**src/rtl/fp8_add_sequencer.sv**
```systemverilog
// Multi-cycle unsigned FP8 adder controller: order, align, add, normalize.
// Optional round-half-up in NORM when FP8_ADD_ROUND_EN is defined.
module fp8_add_sequencer #(
  parameter int EXP_W = 3,
  parameter int MAN_W = 5
) (
  input  logic                   clk,
  input  logic                   rst_n,
  input  logic                   in_valid,
  output logic                   in_ready,
  input  logic [EXP_W+MAN_W-1:0] a_in,
  input  logic [EXP_W+MAN_W-1:0] b_in,
  output logic                   out_valid,
  input  logic                   out_ready,
  output logic [EXP_W+MAN_W-1:0] sum_out,
  output logic                   ovf_out,
  output logic                   busy
);

  localparam int W = EXP_W + MAN_W;

  typedef enum logic [2:0] {
    S_IDLE,
    S_ORDER,
    S_ALIGN,
    S_ADD,
    S_NORM,
    S_DONE
  } state_t;

  state_t state, nxt;

  logic             live;
  logic [W-1:0]     a_q, b_q;
  logic [EXP_W-1:0] big_exp, d;
  logic [MAN_W-1:0] big_man, small_man;
  logic [MAN_W:0]   sum;
`ifdef FP8_ADD_ROUND_EN
  logic             r;
`endif

  logic [EXP_W-1:0] a_exp, b_exp, ord_d;
  logic             a_big;

  assign a_exp = a_q[W-1:MAN_W];
  assign b_exp = b_q[W-1:MAN_W];
  assign a_big = a_exp > b_exp;
  assign ord_d = a_big ? (a_exp - b_exp) : (b_exp - a_exp);

  // live keeps in_ready low while reset is asserted and for the first edge
  assign in_ready  = (state == S_IDLE) && live;
  assign out_valid = (state == S_DONE);
  assign busy      = (state != S_IDLE);

  always_ff @(posedge clk or negedge rst_n) begin
    if (!rst_n) begin
      state <= S_IDLE;
      live  <= 1'b0;
    end else begin
      state <= nxt;
      live  <= 1'b1;
    end
  end

  always_comb begin
    nxt = state;
    unique case (state)
      S_IDLE:  if (in_valid && in_ready) nxt = S_ORDER;
      S_ORDER: nxt = (ord_d != '0) ? S_ALIGN : S_ADD;
      S_ALIGN: if (d == EXP_W'(1)) nxt = S_ADD;
      S_ADD:   nxt = S_NORM;
      S_NORM:  nxt = S_DONE;
      S_DONE:  if (out_ready) nxt = S_IDLE;
      default: nxt = S_IDLE;
    endcase
  end

  logic [MAN_W-1:0] n_man;
  logic [EXP_W:0]   n_exp;
  logic             n_ovf;
  logic [W-1:0]     n_sum;
`ifdef FP8_ADD_ROUND_EN
  logic             n_r;
  logic [MAN_W:0]   rm;
`endif

  always_comb begin
    n_man = sum[MAN_W-1:0];
    n_exp = {1'b0, big_exp};
`ifdef FP8_ADD_ROUND_EN
    n_r = r;
    rm  = '0;
`endif
    if (sum[MAN_W]) begin
      n_man = sum[MAN_W:1];
      n_exp = {1'b0, big_exp} + 1'b1;
`ifdef FP8_ADD_ROUND_EN
      n_r = sum[0];
`endif
    end
`ifdef FP8_ADD_ROUND_EN
    rm = {1'b0, n_man} + {{MAN_W{1'b0}}, n_r};
    if (rm[MAN_W]) begin
      n_man = rm[MAN_W:1];
      n_exp = n_exp + 1'b1;
    end else begin
      n_man = rm[MAN_W-1:0];
    end
`endif
    n_ovf = n_exp[EXP_W];
    n_sum = n_ovf ? '1 : {n_exp[EXP_W-1:0], n_man};
  end

  always_ff @(posedge clk or negedge rst_n) begin
    if (!rst_n) begin
      a_q       <= '0;
      b_q       <= '0;
      big_exp   <= '0;
      big_man   <= '0;
      small_man <= '0;
      d         <= '0;
      sum       <= '0;
      sum_out   <= '0;
      ovf_out   <= 1'b0;
`ifdef FP8_ADD_ROUND_EN
      r         <= 1'b0;
`endif
    end else begin
      unique case (state)
        S_IDLE: begin
          if (in_valid && in_ready) begin
            a_q <= a_in;
            b_q <= b_in;
          end
        end
        S_ORDER: begin
          // equal exponents deliberately take B as the big operand
          big_exp   <= a_big ? a_exp : b_exp;
          big_man   <= a_big ? a_q[MAN_W-1:0] : b_q[MAN_W-1:0];
          small_man <= a_big ? b_q[MAN_W-1:0] : a_q[MAN_W-1:0];
          d         <= ord_d;
`ifdef FP8_ADD_ROUND_EN
          r         <= 1'b0;
`endif
        end
        S_ALIGN: begin
          small_man <= small_man >> 1;
          d         <= d - 1'b1;
`ifdef FP8_ADD_ROUND_EN
          r         <= small_man[0];
`endif
        end
        S_ADD: begin
          sum <= {1'b0, big_man} + {1'b0, small_man};
        end
        S_NORM: begin
          sum_out <= n_sum;
          ovf_out <= n_ovf;
        end
        default: ;
      endcase
    end
  end

endmodule

```
**config.mk**
```make
export PLATFORM = ihp-sg13g2
export DESIGN_NAME = fp8_add_sequencer
export DESIGN_NICKNAME = d
export VERILOG_FILES = /design/src/rtl/fp8_add_sequencer.sv
export SDC_FILE = /design/constraint.sdc
export NUM_CORES = 1
export LEC_CHECK = 0
export ABC_AREA = 1
export BUFFER_PORTS_ARGS = -buffer_cell sg13g2_buf_2
export CORE_AREA = 20 20 145 148
export CTS_BUF_LIST = sg13g2_buf_16
export DETAILED_ROUTE_END_ITERATION = 16
export DIE_AREA = 0 0 165 168
export GPL_TIMING_DRIVEN = 1
export PLACE_DENSITY_LB_ADDON = 0.15
export SYNTH_ARGS = -nofsm -noshare
export SYNTH_HDL_FRONTEND = slang
export SYNTH_SLANG_ARGS = --single-unit
```
**constraint.sdc**
```tcl
create_clock -name clk -period 3.8 [get_ports clk]
set_clock_uncertainty 0.2 [all_clocks]
set_input_delay 0.19 -clock clk [delete_from_list [all_inputs] [get_ports clk]]
set_output_delay 0.19 -clock clk [all_outputs]
set_load 0.01 [all_outputs]
```
==> results of run 1 <==
-- state kept, by name, summed over array words and instances, names as in the netlist, 5 cells and up --
register	flops
small_man	5
b_q	8
sum	6
a_q	8
big_man	5
sum_out	8
-- cells in the final DEF (no fill, tap or decap), drive strengths merged --
cell type	synthesis	routed
a21o	3	3
a21oi	32	32
a221oi	1	1
a22oi	15	15
and2	1	1
buf	7	56
dfrbpq	51	51
dlygate4sd3	0	8
inv	46	51
mux2	7	7
nand2	40	40
nand2b	4	4
nand3	9	9
nand3b	2	2
nor2	28	28
nor2b	6	6
nor3	5	5
o21ai	20	20
tiehi	1	1
xnor2	5	5
xor2	6	6
-- Yosys cell counts, types with 2 or more instances --
| master | count | area (µm²) |
|---|---|---|
| nand2_2 | 2 | 21.8 |
| inv_1 | 44 | 240 |
| nand2b_1 | 4 | 36.3 |
| o21ai_1 | 20 | 181 |
| a21o_1 | 3 | 38.1 |
| a22oi_1 | 15 | 163 |
| nor3_2 | 3 | 49.0 |
| a21oi_1 | 32 | 290 |
| nand3_1 | 9 | 81.6 |
| mux2_1 | 6 | 109 |
| buf_4 | 3 | 43.5 |
| nor2b_1 | 5 | 45.4 |
| buf_1 | 2 | 14.5 |
| nand2_1 | 38 | 276 |
| nand3b_1 | 2 | 25.4 |
| nor2_1 | 27 | 196 |
| dfrbpq_1 | 51 | 2500 |
| nor3_1 | 2 | 18.1 |
| xor2_1 | 6 | 87.1 |
| xnor2_1 | 5 | 72.6 |
-- repair_timing --
item                      CTS  global route
setup buffers               0             0
hold endpoints to repair    7             1
hold buffers                7             1
-- routing by layer --
layer	GRT usage	vias up	share of wire
Metal5	0	-	0
Metal3	0.0687	4	0.49
Metal1	-	1108	-
Metal2	0.0853	847	0.51
Metal4	0	0	0.0024
-- worst max-delay path by stage --
stage                  to  slack, ns
2_1_floorplan      b_q[7]       2.56
3_3_place_gp   sum_out[6]       2.19
3_5_place_dp   sum_out[6]       2.17
4_1_cts            a_q[1]       2.23
5_1_grt            a_q[1]       2.11
6_report           a_q[1]       2.27
-- worst max-delay path, delay by kind of cell (launching register included) --
kind                   cells  cell delay (ns)
muxes                      1             0.16
DFF                        1             0.20
buffers and inverters      4             0.48
and+or+nand+nor            4             0.36
-- power by group --
group          total (µW)  switching, µW  internal [µW]
clock network         508            159            348
logic                 739            429            310
registers            1190            112           1080
-- layout make-up --
type	instances	share of cell area
clock buffers	9	0.0744
clock inverters	5	0.00496
inverters	46	0.0470
multi-input cells	184	0.321
flip-flops and latches	51	0.456
tie cells	1	0.00132
repair buffers	55	0.0963
-- logic make-up after synthesis --
family          Yosys count
simple gates             95
mux                       7
xor+xnor                 11
other cells               1
buf+inv                  53
flops                    51
compound gates           71
-- stage by stage --
| step | area [µm²] | hold WS (ns) | total power (µW) |
|---|---|---|---|
| 2_1_floorplan | 4610 | 0.0714 | 1750 |
| 3_3_place_gp | 4920 | 0.0818 | 1940 |
| 3_5_place_dp | 4920 | 0.0821 | 1940 |
| 4_1_cts | 5470 | 0.0000827 | 2460 |
| 5_1_grt | 5480 | 0.00122 | 2600 |
| 6_report | 5480 | 0.00795 | 2430 |
==> impl_metrics.json, run 1 <==
{
  "powerDensity_nw_per_um2": 444,
  "hold_viol": 0,
  "rr_worst_depth": 9,
  "synth_area_um2": 4610,
  "dp_hpwl_um": 5930,
  "port_buffers": 31,
  "routed_wl_um": 7580,
  "synth_comb_area_leader": "simple AND/OR/NAND/NOR gates",
  "setup_violations": 0,
  "cts_tree": "done",
  "synth.area.mux_share": 0.0279,
  "taps": 0,
  "drt-pass1-iter-count": 4,
  "cp_cell_sequence": "nor2_1, inv_1, nor2_1, inv_1, nor2b_2, nand2_1, buf_1, buf_1, mux2_1",
  "wl_per_cell_um": 21.6,
  "grt_overflow": 0,
  "die_w_um": 165,
  "synth.distinct_cells": 30,
  "grt_pass1_wl_um": 12100,
  "clock_sinks": 51,
  "fmax_mhz": 652,
  "ctsResizeCount": 0,
  "final_util": 0.352,
  "max_slew_margin": 0.906,
  "tightest_slew_ns": 0.237,
  "holdPathStages": 3,
  "synth_warnings": 1,
  "track_usage": 0.0382,
  "place_ws_ns": 2.17,
  "drcViolationCount": 0,
  "crit_start": "state[1]",
  "min_path_type": "input port to flop",
  "crit_path_start_kind": "flop",
  "period_minus_slack_ns": 1.53,
  "crit_slowest_cell": "dfrbpq_1",
  "grt_max_degree": 9,
  "stdcell_count": 351,
  "synth_area_per_cell_um2": 16.0,
  "grt_pass1_vias": 2080,
  "clockRootBuffer": "buf_16",
  "placed_cells": 329,
  "cap_viol_max_count": 0,
  "worstPathMaxFanout": 8,
  "antenna_cells": 0,
  "numCtsBuffers": 9,
  "gp_congestion": 0.486,
  "syn-num-nets": 309,
  "cts_max_level": 3,
  "dieArea_um2": 27700,
  "drv_slew": 0,
  "reg2reg_to": "a_q[1]",
  "drt_iter0_markers": 51,
  "multiInputGateArea_um2": 1760,
  "slowest_delay_ns": 0.20,
  "fillers": 1026,
  "num_rows": 33,
  "drv_fanout": 0,
  "r2r_slack_ns": 2.27,
  "postRouteAntennaNets": 0,
  "r2r-start": "state[1]",
  "synth_compound_gate_area_share": 0.149,
  "ys_seq_elements": 51,
  "p_leak_uw": 0.657,
  "avgViaCountPerCell": 5.58,
  "ir_drop_uv": 4780,
  "worstSetupPathType": "flop to flop",
  "tns_ns": 0,
  "crit_required_ns": 3.64,
  "worstHoldStart": "b_in[1]",
  "wl_metal3_um": 3710,
  "outcome": "finished, final reports clean",
  "metal4_length_um": 18,
  "setup_ws_ns": 2.27,
  "hold-path-endpoint": "b_q[1]",
  "arrival_ns": 1.38,
  "synthSimpleGateAreaFrac": 0.170,
  "path_clk_slew_ns": 0.02,
  "ff_latch_area_um2": 2500,
  "insertion_delay_ns": 0.16,
  "yosys.area_share.xor_xnor": 0.0346,
  "ios": 32,
  "fin_nets": 368,
  "drive_gt1_frac": 0.142,
  "ys.flop_type": "dfrbpq_1",
  "antenna_found_initial": 0,
  "core_region_area_um2": 15600,
  "rsz0062_at_grt": "no",
  "wl_metal2_um": 3850,
  "seq_area_frac_synth": 0.542,
  "areaGrowthSynthToFinish_pct": 18.9,
  "syn_inst": 289,
  "vias": 1959,
  "final.period_utilization": 0.403,
  "die_y_um": 168,
  "initial_core_util": 0.296,
  "crit_path_end_kind": "flop",
  "clockBufferDepth": 2
}
Power figures use the tool's default switching activity.
==> inputs of run 2 (changes only) <==
--- a/config.mk
+++ b/config.mk
@@ -5,12 +5,12 @@
 export SDC_FILE = /design/constraint.sdc
 export NUM_CORES = 1
 export LEC_CHECK = 0
-export ABC_AREA = 1
+export ABC_AREA = 0
 export BUFFER_PORTS_ARGS = -buffer_cell sg13g2_buf_2
-export CORE_AREA = 20 20 145 148
+export CORE_AREA = 20 20 150 153
 export CTS_BUF_LIST = sg13g2_buf_16
 export DETAILED_ROUTE_END_ITERATION = 16
-export DIE_AREA = 0 0 165 168
+export DIE_AREA = 0 0 170 173
 export GPL_TIMING_DRIVEN = 1
 export PLACE_DENSITY_LB_ADDON = 0.15
 export SYNTH_ARGS = -nofsm -noshare
==> constraint.sdc (replaced) <==
create_clock -name clk -period 1.45 [get_ports clk]
set_clock_uncertainty 0.2 [all_clocks]
set_input_delay 0.0725 -clock clk [delete_from_list [all_inputs] [get_ports clk]]
set_output_delay 0.0725 -clock clk [all_outputs]
set_load 0.01 [all_outputs]
==> run 2 against run 1 <==
  * Setup slack worse by 2.1 ns
  * Area after synthesis grew 7.6%
  * Synthesized cell count down 0.35%
  * Via count grew 6.2%
  * Wire length increased by 9.4%
  * Final cell count increased by 6.8%
  * Final area grew 12%
  * Critical path type unchanged
  * Highest routed layer unchanged
==> impl_metrics.json, run 2 <==
{
  "outcome": "finished, final reports clean",
  "min_path_type": "input port to flop",
  "setup_violations": 0,
  "layout_commonest_cell": "dfrbpq_1",
  "finalInstanceArea_um2": 6120,
  "die_w_um": 170,
  "initial_core_util": 0.298,
  "synth_area_per_cell_um2": 17.2,
  "reg_top3": "a_q x8, b_q x8, sum_out x8",
  "wl_per_cell_um": 22.1,
  "placed_cells": 339,
  "cap_viol_max_count": 0,
  "ys.flop_type": "dfrbpq_1",
  "ir_drop_uv": 5860,
  "antenna_found_initial": 0,
  "fillers": 1067,
  "internal_power_uw": 4820,
  "dp_hpwl_um": 6550,
  "period_minus_slack_ns": 1.33,
  "syn_inst": 288,
  "drv_fanout": 0,
  "crit_path_end_kind": "flop",
  "worstPathMaxFanout": 8,
  "seq_area_frac_synth": 0.504,
  "synth_area_um2": 4960,
  "hold_viol": 0,
  "synth.top_cell.area_share": 0.504,
  "crit_path_start_kind": "flop",
  "share_comb_of_total_power": 0.321,
  "final_cell_mix": "51 x dfrbpq_1, 35 x buf_2, 31 x nand2_1",
  "grt_pass1_wl_um": 13300,
  "grt_max_degree": 9,
  "postRouteAntennaNets": 0,
  "fmax_mhz": 752,
  "taps": 0,
  "drcViolationCount": 0,
  "swShare": 0.276,
  "insertion_delay_ns": 0.17,
  "final.period_utilization": 0.917,
  "crit_required_ns": 1.29,
  "powerDensity_nw_per_um2": 1090,
  "tns_ns": 0,
  "tightest_slew_ns": 0.258,
  "drt_iter0_markers": 46,
  "antenna_cells": 0,
  "drt-pass1-iter-count": 4,
  "cp_cell_sequence": "nor2_1, and2_1, buf_1, nand2b_1, a21oi_2, nor4_2",
  "ios": 32,
  "sequentialPowerShare": 0.480,
  "slowest_delay_ns": 0.23,
  "core_region_area_um2": 16700,
  "clockRootBuffer": "buf_16",
  "cts_tree": "done",
  "ys_seq_elements": 51,
  "numCtsBuffers": 9,
  "gp_congestion": 0.495,
  "avgViaCountPerCell": 5.55,
  "dieArea_um2": 29400,
  "arrival_ns": 1.17,
  "drive_gt1_frac": 0.173,
  "crit_slowest_cell": "dfrbpq_1",
  "drv_slew": 0,
  "port_buffers": 31,
  "rsz0062_at_grt": "no",
  "worstSetupPathType": "flop to flop",
  "yosysMostFrequentCell": "dfrbpq_1",
  "synth_largest_area_cell": "dfrbpq_1",
  "grt_pass1_vias": 2263,
  "synthTopCellsByArea": "dfrbpq_1 50%, mux2_1 6.9%, o21ai_1 5.5%, nand2_1 4.5%, nor2_1 3.2%",
  "p_sw_uw": 1840,
  "ctsResizeCount": 0,
  "vias": 2081,
  "die_y_um": 173,
  "track_usage": 0.0402,
  "routed_wl_um": 8290,
  "p_leak_uw": 0.695,
  "cts_max_level": 3,
  "syn-num-nets": 308,
  "synth_warnings": 1,
  "path_clk_slew_ns": 0.02,
  "stdcell_count": 375,
  "grt_overflow": 0,
  "clock_sinks": 51,
  "clockBufferDepth": 2,
  "num_rows": 34,
  "synth_common_cells": "51 x dfrbpq_1, 31 x nand2_1, 30 x o21ai_1",
  "max_slew_margin": 0.897,
  "place_area_um2": 5350,
  "fin_nets": 392,
  "synth.distinct_cells": 35,
  "p_clk_frac": 0.199,
  "areaGrowthSynthToFinish_pct": 23.3
}
==> run 2: metal layers <==
layer	track usage	wire length [µm]	vias up
Metal3	0.0743	4150	2
Metal1	-	-	1211
Metal4	0	5	0
Metal5	0	0	-
Metal2	0.0875	4130	868
==> run 2: critical path: cells and delay by family (launching register included) <==
family	cells	cell delay, ns
and+or+nand+nor	4	0.50
DFF	1	0.23
buffers and inverters	1	0.20
AOI/OAI and AO/OA	1	0.08
==> run 2: final timing paths <==
check / from / depth (start not counted) / slack [ns] / to
max: state[1] / 6 / 0.12 / small_man[1]
min: out_ready / 4 / 0.02 / state[2]
max reg2reg: state[1] / 6 / 0.12 / small_man[1]
min reg2reg: sum_out[7] / 2 / 0.08 / sum_out[7]
max in group asynchronous: rst_n / 4 / 0.37 / state[1]
min in group asynchronous: rst_n / 2 / 0.33 / small_man[2]
==> run 2: what timing repair did <==
item,4_1_cts,5_1_grt
setup buffers,0,4
endpoints found under the setup margin,0,1
hold buffers,18,0
endpoints found under the hold margin,19,0
==> run 2: cell type report <==
| type | count | area [µm²] | share of cell area |
|---|---|---|---|
| clock buffers | 9 | 408 | 0.0667 |
| clock inverters | 5 | 27.2 | 0.00445 |
| inverters | 12 | 65.3 | 0.0107 |
| multi-input cells | 213 | 2240 | 0.367 |
| flip-flops and latches | 51 | 2500 | 0.408 |
| tie cells | 1 | 7.26 | 0.00119 |
| repair buffers | 84 | 867 | 0.142 |
==> run 2: power groups by stage <==
| stage | Sequential [µW] | Combinational, µW | Clock [µW] |
|---|---|---|---|
| finish | 3190 | 2140 | 1320 |
| global route | 3280 | 2400 | 1400 |
| CTS | 3220 | 2120 | 1360 |
| detailed placement | 3230 | 2090 | 0 |
| global placement | 3230 | 2080 | 0 |
| floorplan | 3150 | 1620 | 0 |
==> run 2: per-stage QoR <==
stage                     worst slack, ns  utilization  hold WS [ns]  power [µW]
final                               0.120        0.367        0.0184        6660
after floorplan                     0.273            -       -0.0305        4770
after CTS                           0.114        0.365       0.00344        6700
after detailed placement            0.129        0.321        0.0652        5320
after global placement              0.131        0.321        0.0650        5310
after global routing              0.00185        0.367        0.0168        7090
==> run 2: kinds of logic after synthesis <==
kind of cell / Yosys count / share of synthesized area
compound gates: 57 / 0.118
other cells: 1 / 0.00146
simple gates: 127 / 0.235
mux: 20 / 0.0735
xor+xnor: 9 / 0.0263
buf+inv: 23 / 0.0428
flops: 51 / 0.504
==> inputs of run 3 (changes only) <==
--- a/config.mk
+++ b/config.mk
@@ -5,12 +5,12 @@
 export SDC_FILE = /design/constraint.sdc
 export NUM_CORES = 1
 export LEC_CHECK = 0
-export ABC_AREA = 0
+export ABC_AREA = 1
 export BUFFER_PORTS_ARGS = -buffer_cell sg13g2_buf_2
-export CORE_AREA = 20 20 150 153
+export CORE_AREA = 20 20 145 148
 export CTS_BUF_LIST = sg13g2_buf_16
 export DETAILED_ROUTE_END_ITERATION = 16
-export DIE_AREA = 0 0 170 173
+export DIE_AREA = 0 0 165 168
 export GPL_TIMING_DRIVEN = 1
 export PLACE_DENSITY_LB_ADDON = 0.15
 export SYNTH_ARGS = -nofsm -noshare
==> run 3 against run 2 <==
  * Maximum frequency fell by 1.0%
  * Sequential cell count did not move
  * Sequential share of layout area rose by 2.0 points
  * Non-clock buffer count rose by 3
  * Critical path depth rose by 2
  * Setup slack got worse by 0.014 ns
  * Wire length fell by 4.3%
==> impl_metrics.json, run 3 (synthesis gave the netlist of run 1 again) <==
{
  "insertion_delay_ns": 0.16,
  "areaGrowthSynthToFinish_pct": 26.3,
  "gp_congestion": 0.488,
  "numCtsBuffers": 9,
  "final.period_utilization": 0.927,
  "taps": 0,
  "antenna_found_initial": 0,
  "fillers": 1009,
  "hold_viol": 0,
  "antenna_cells": 0,
  "dieArea_um2": 27700,
  "ir_drop_uv": 8670,
  "ios": 32,
  "num_rows": 33,
  "track_usage": 0.0414,
  "swShare": 0.289,
  "tightest_slew_ns": 0.230,
  "drt_iter0_markers": 80,
  "setup_ws_ns": 0.106,
  "min_path_type": "input port to flop",
  "layout_commonest_cell": "dfrbpq_1",
  "port_buffers": 31,
  "drcViolationCount": 0,
  "arrival_ns": 1.19,
  "wl_per_cell_um": 20.7,
  "rsz0062_at_grt": "no",
  "max_slew_margin": 0.908,
  "internal_power_uw": 4690,
  "cts_max_level": 3,
  "grt_overflow": 0,
  "grt_max_degree": 9,
  "dp_hpwl_um": 6220,
  "multiInputGateArea_um2": 1760,
  "tns_ns": 0,
  "ff_latch_area_um2": 2500,
  "die_w_um": 165,
  "drive_gt1_frac": 0.146,
  "avgViaCountPerCell": 5.51,
  "setup_violations": 0,
  "outcome": "finished, final reports clean",
  "p_sw_uw": 1900,
  "initial_core_util": 0.296,
  "powerDensity_nw_per_um2": 1130,
  "crit_path_start_kind": "flop",
  "drt-pass1-iter-count": 4,
  "path_clk_slew_ns": 0.02,
  "drv_fanout": 0,
  "core_region_area_um2": 15600,
  "final_cell_mix": "51 x dfrbpq_1, 49 x inv_1, 37 x nand2_1",
  "die_y_um": 168,
  "p_clk_frac": 0.201,
  "postRouteAntennaNets": 0,
  "place_ws_ns": 0.0496,
  "clock_sinks": 51,
  "drv_slew": 0,
  "fin_nets": 400,
  "vias": 2111,
  "reg_top3": "a_q x8, b_q x8, sum_out x8",
  "worstPathMaxFanout": 6,
  "worstSetupPathType": "flop to flop",
  "p_leak_uw": 0.641,
  "period_minus_slack_ns": 1.34,
  "final_util": 0.374,
  "crit_required_ns": 1.29,
  "cts_tree": "done",
  "routed_wl_um": 7930,
  "cap_viol_max_count": 0,
  "grt_pass1_vias": 2243,
  "share_comb_of_total_power": 0.329,
  "clockRootBuffer": "buf_16",
  "crit_path_end_kind": "flop",
  "grt_pass1_wl_um": 12900,
  "sequentialPowerShare": 0.470,
  "fmax_mhz": 744,
  "clockBufferDepth": 2
}
run 3: repair_timing:
action / CTS / global route
gates resized for setup: 0 / 2
setup buffers: 0 / 7
hold endpoints to repair: 21 / 0
hold buffers: 18 / 0
endpoints found under the setup margin: 0 / 18
run 3: through the flow:
| stage | instances | instance area (µm²) | hold slack (ns) | power [µW] |
|---|---|---|---|---|
| 2_1_floorplan | 289 | 4610 | -0.0305 | 4600 |
| 3_3_place_gp | 344 | 5040 | 0.0502 | 5170 |
| 4_1_cts | 376 | 5770 | 0.0705 | 6560 |
| 3_5_place_dp | 344 | 5040 | 0.0509 | 5180 |
| 5_1_grt | 383 | 5830 | 0.0422 | 7040 |
| 6_report | 383 | 5830 | 0.0298 | 6590 |
run 3: power groups by stage:
stage / registers, µW / clock network, µW / logic [µW]
global route: 3160 / 1410 / 2470
floorplan: 3080 / 0 / 1520
CTS: 3110 / 1360 / 2090
finish: 3100 / 1330 / 2170
global placement: 3120 / 0 / 2060
detailed placement: 3120 / 0 / 2050
run 3: cell type report:
cell class,count,area share
Clock buffer,9,0.0701
Tie cell,1,0.00125
Inverter,46,0.0442
Clock inverter,5,0.00467
Timing Repair Buffer,87,0.149
Sequential cell,51,0.429
Multi-Input combinational cell,184,0.302
run 3: metal layers:
| metal | wire [µm] | vias up | share of wire | track usage |
|---|---|---|---|---|
| Metal5 | 0 | - | 0 | 0 |
| Metal3 | 4010 | 18 | 0.51 | 0.0777 |
| Metal2 | 3870 | 922 | 0.49 | 0.0884 |
| Metal1 | - | 1171 | - | - |
| Metal4 | 58 | 0 | 0.0073 | 0 |
run 3: path summary, 6_finish.rpt:
check	startpoint	end	slack, ns	depth (start not counted)
worst max-delay path	state[1]	b_q[7]	0.11	8
worst min-delay path	in_valid	b_q[4]	0.03	4
worst max register to register	state[1]	b_q[7]	0.11	8
worst min register to register	ovf_out	ovf_out	0.09	2
max in group asynchronous	rst_n	b_q[7]	0.30	4
min in group asynchronous	rst_n	big_man[4]	0.31	2
run 3: worst max-delay path, stage by stage, from the launching register on:
cell,delay (ns)
dfrbpq_1,0.20
nor2_1,0.07
inv_1,0.07
nor2_1,0.13
inv_1,0.08
nor2b_2,0.07
nand2_2,0.10
buf_1,0.15
mux2_2,0.16
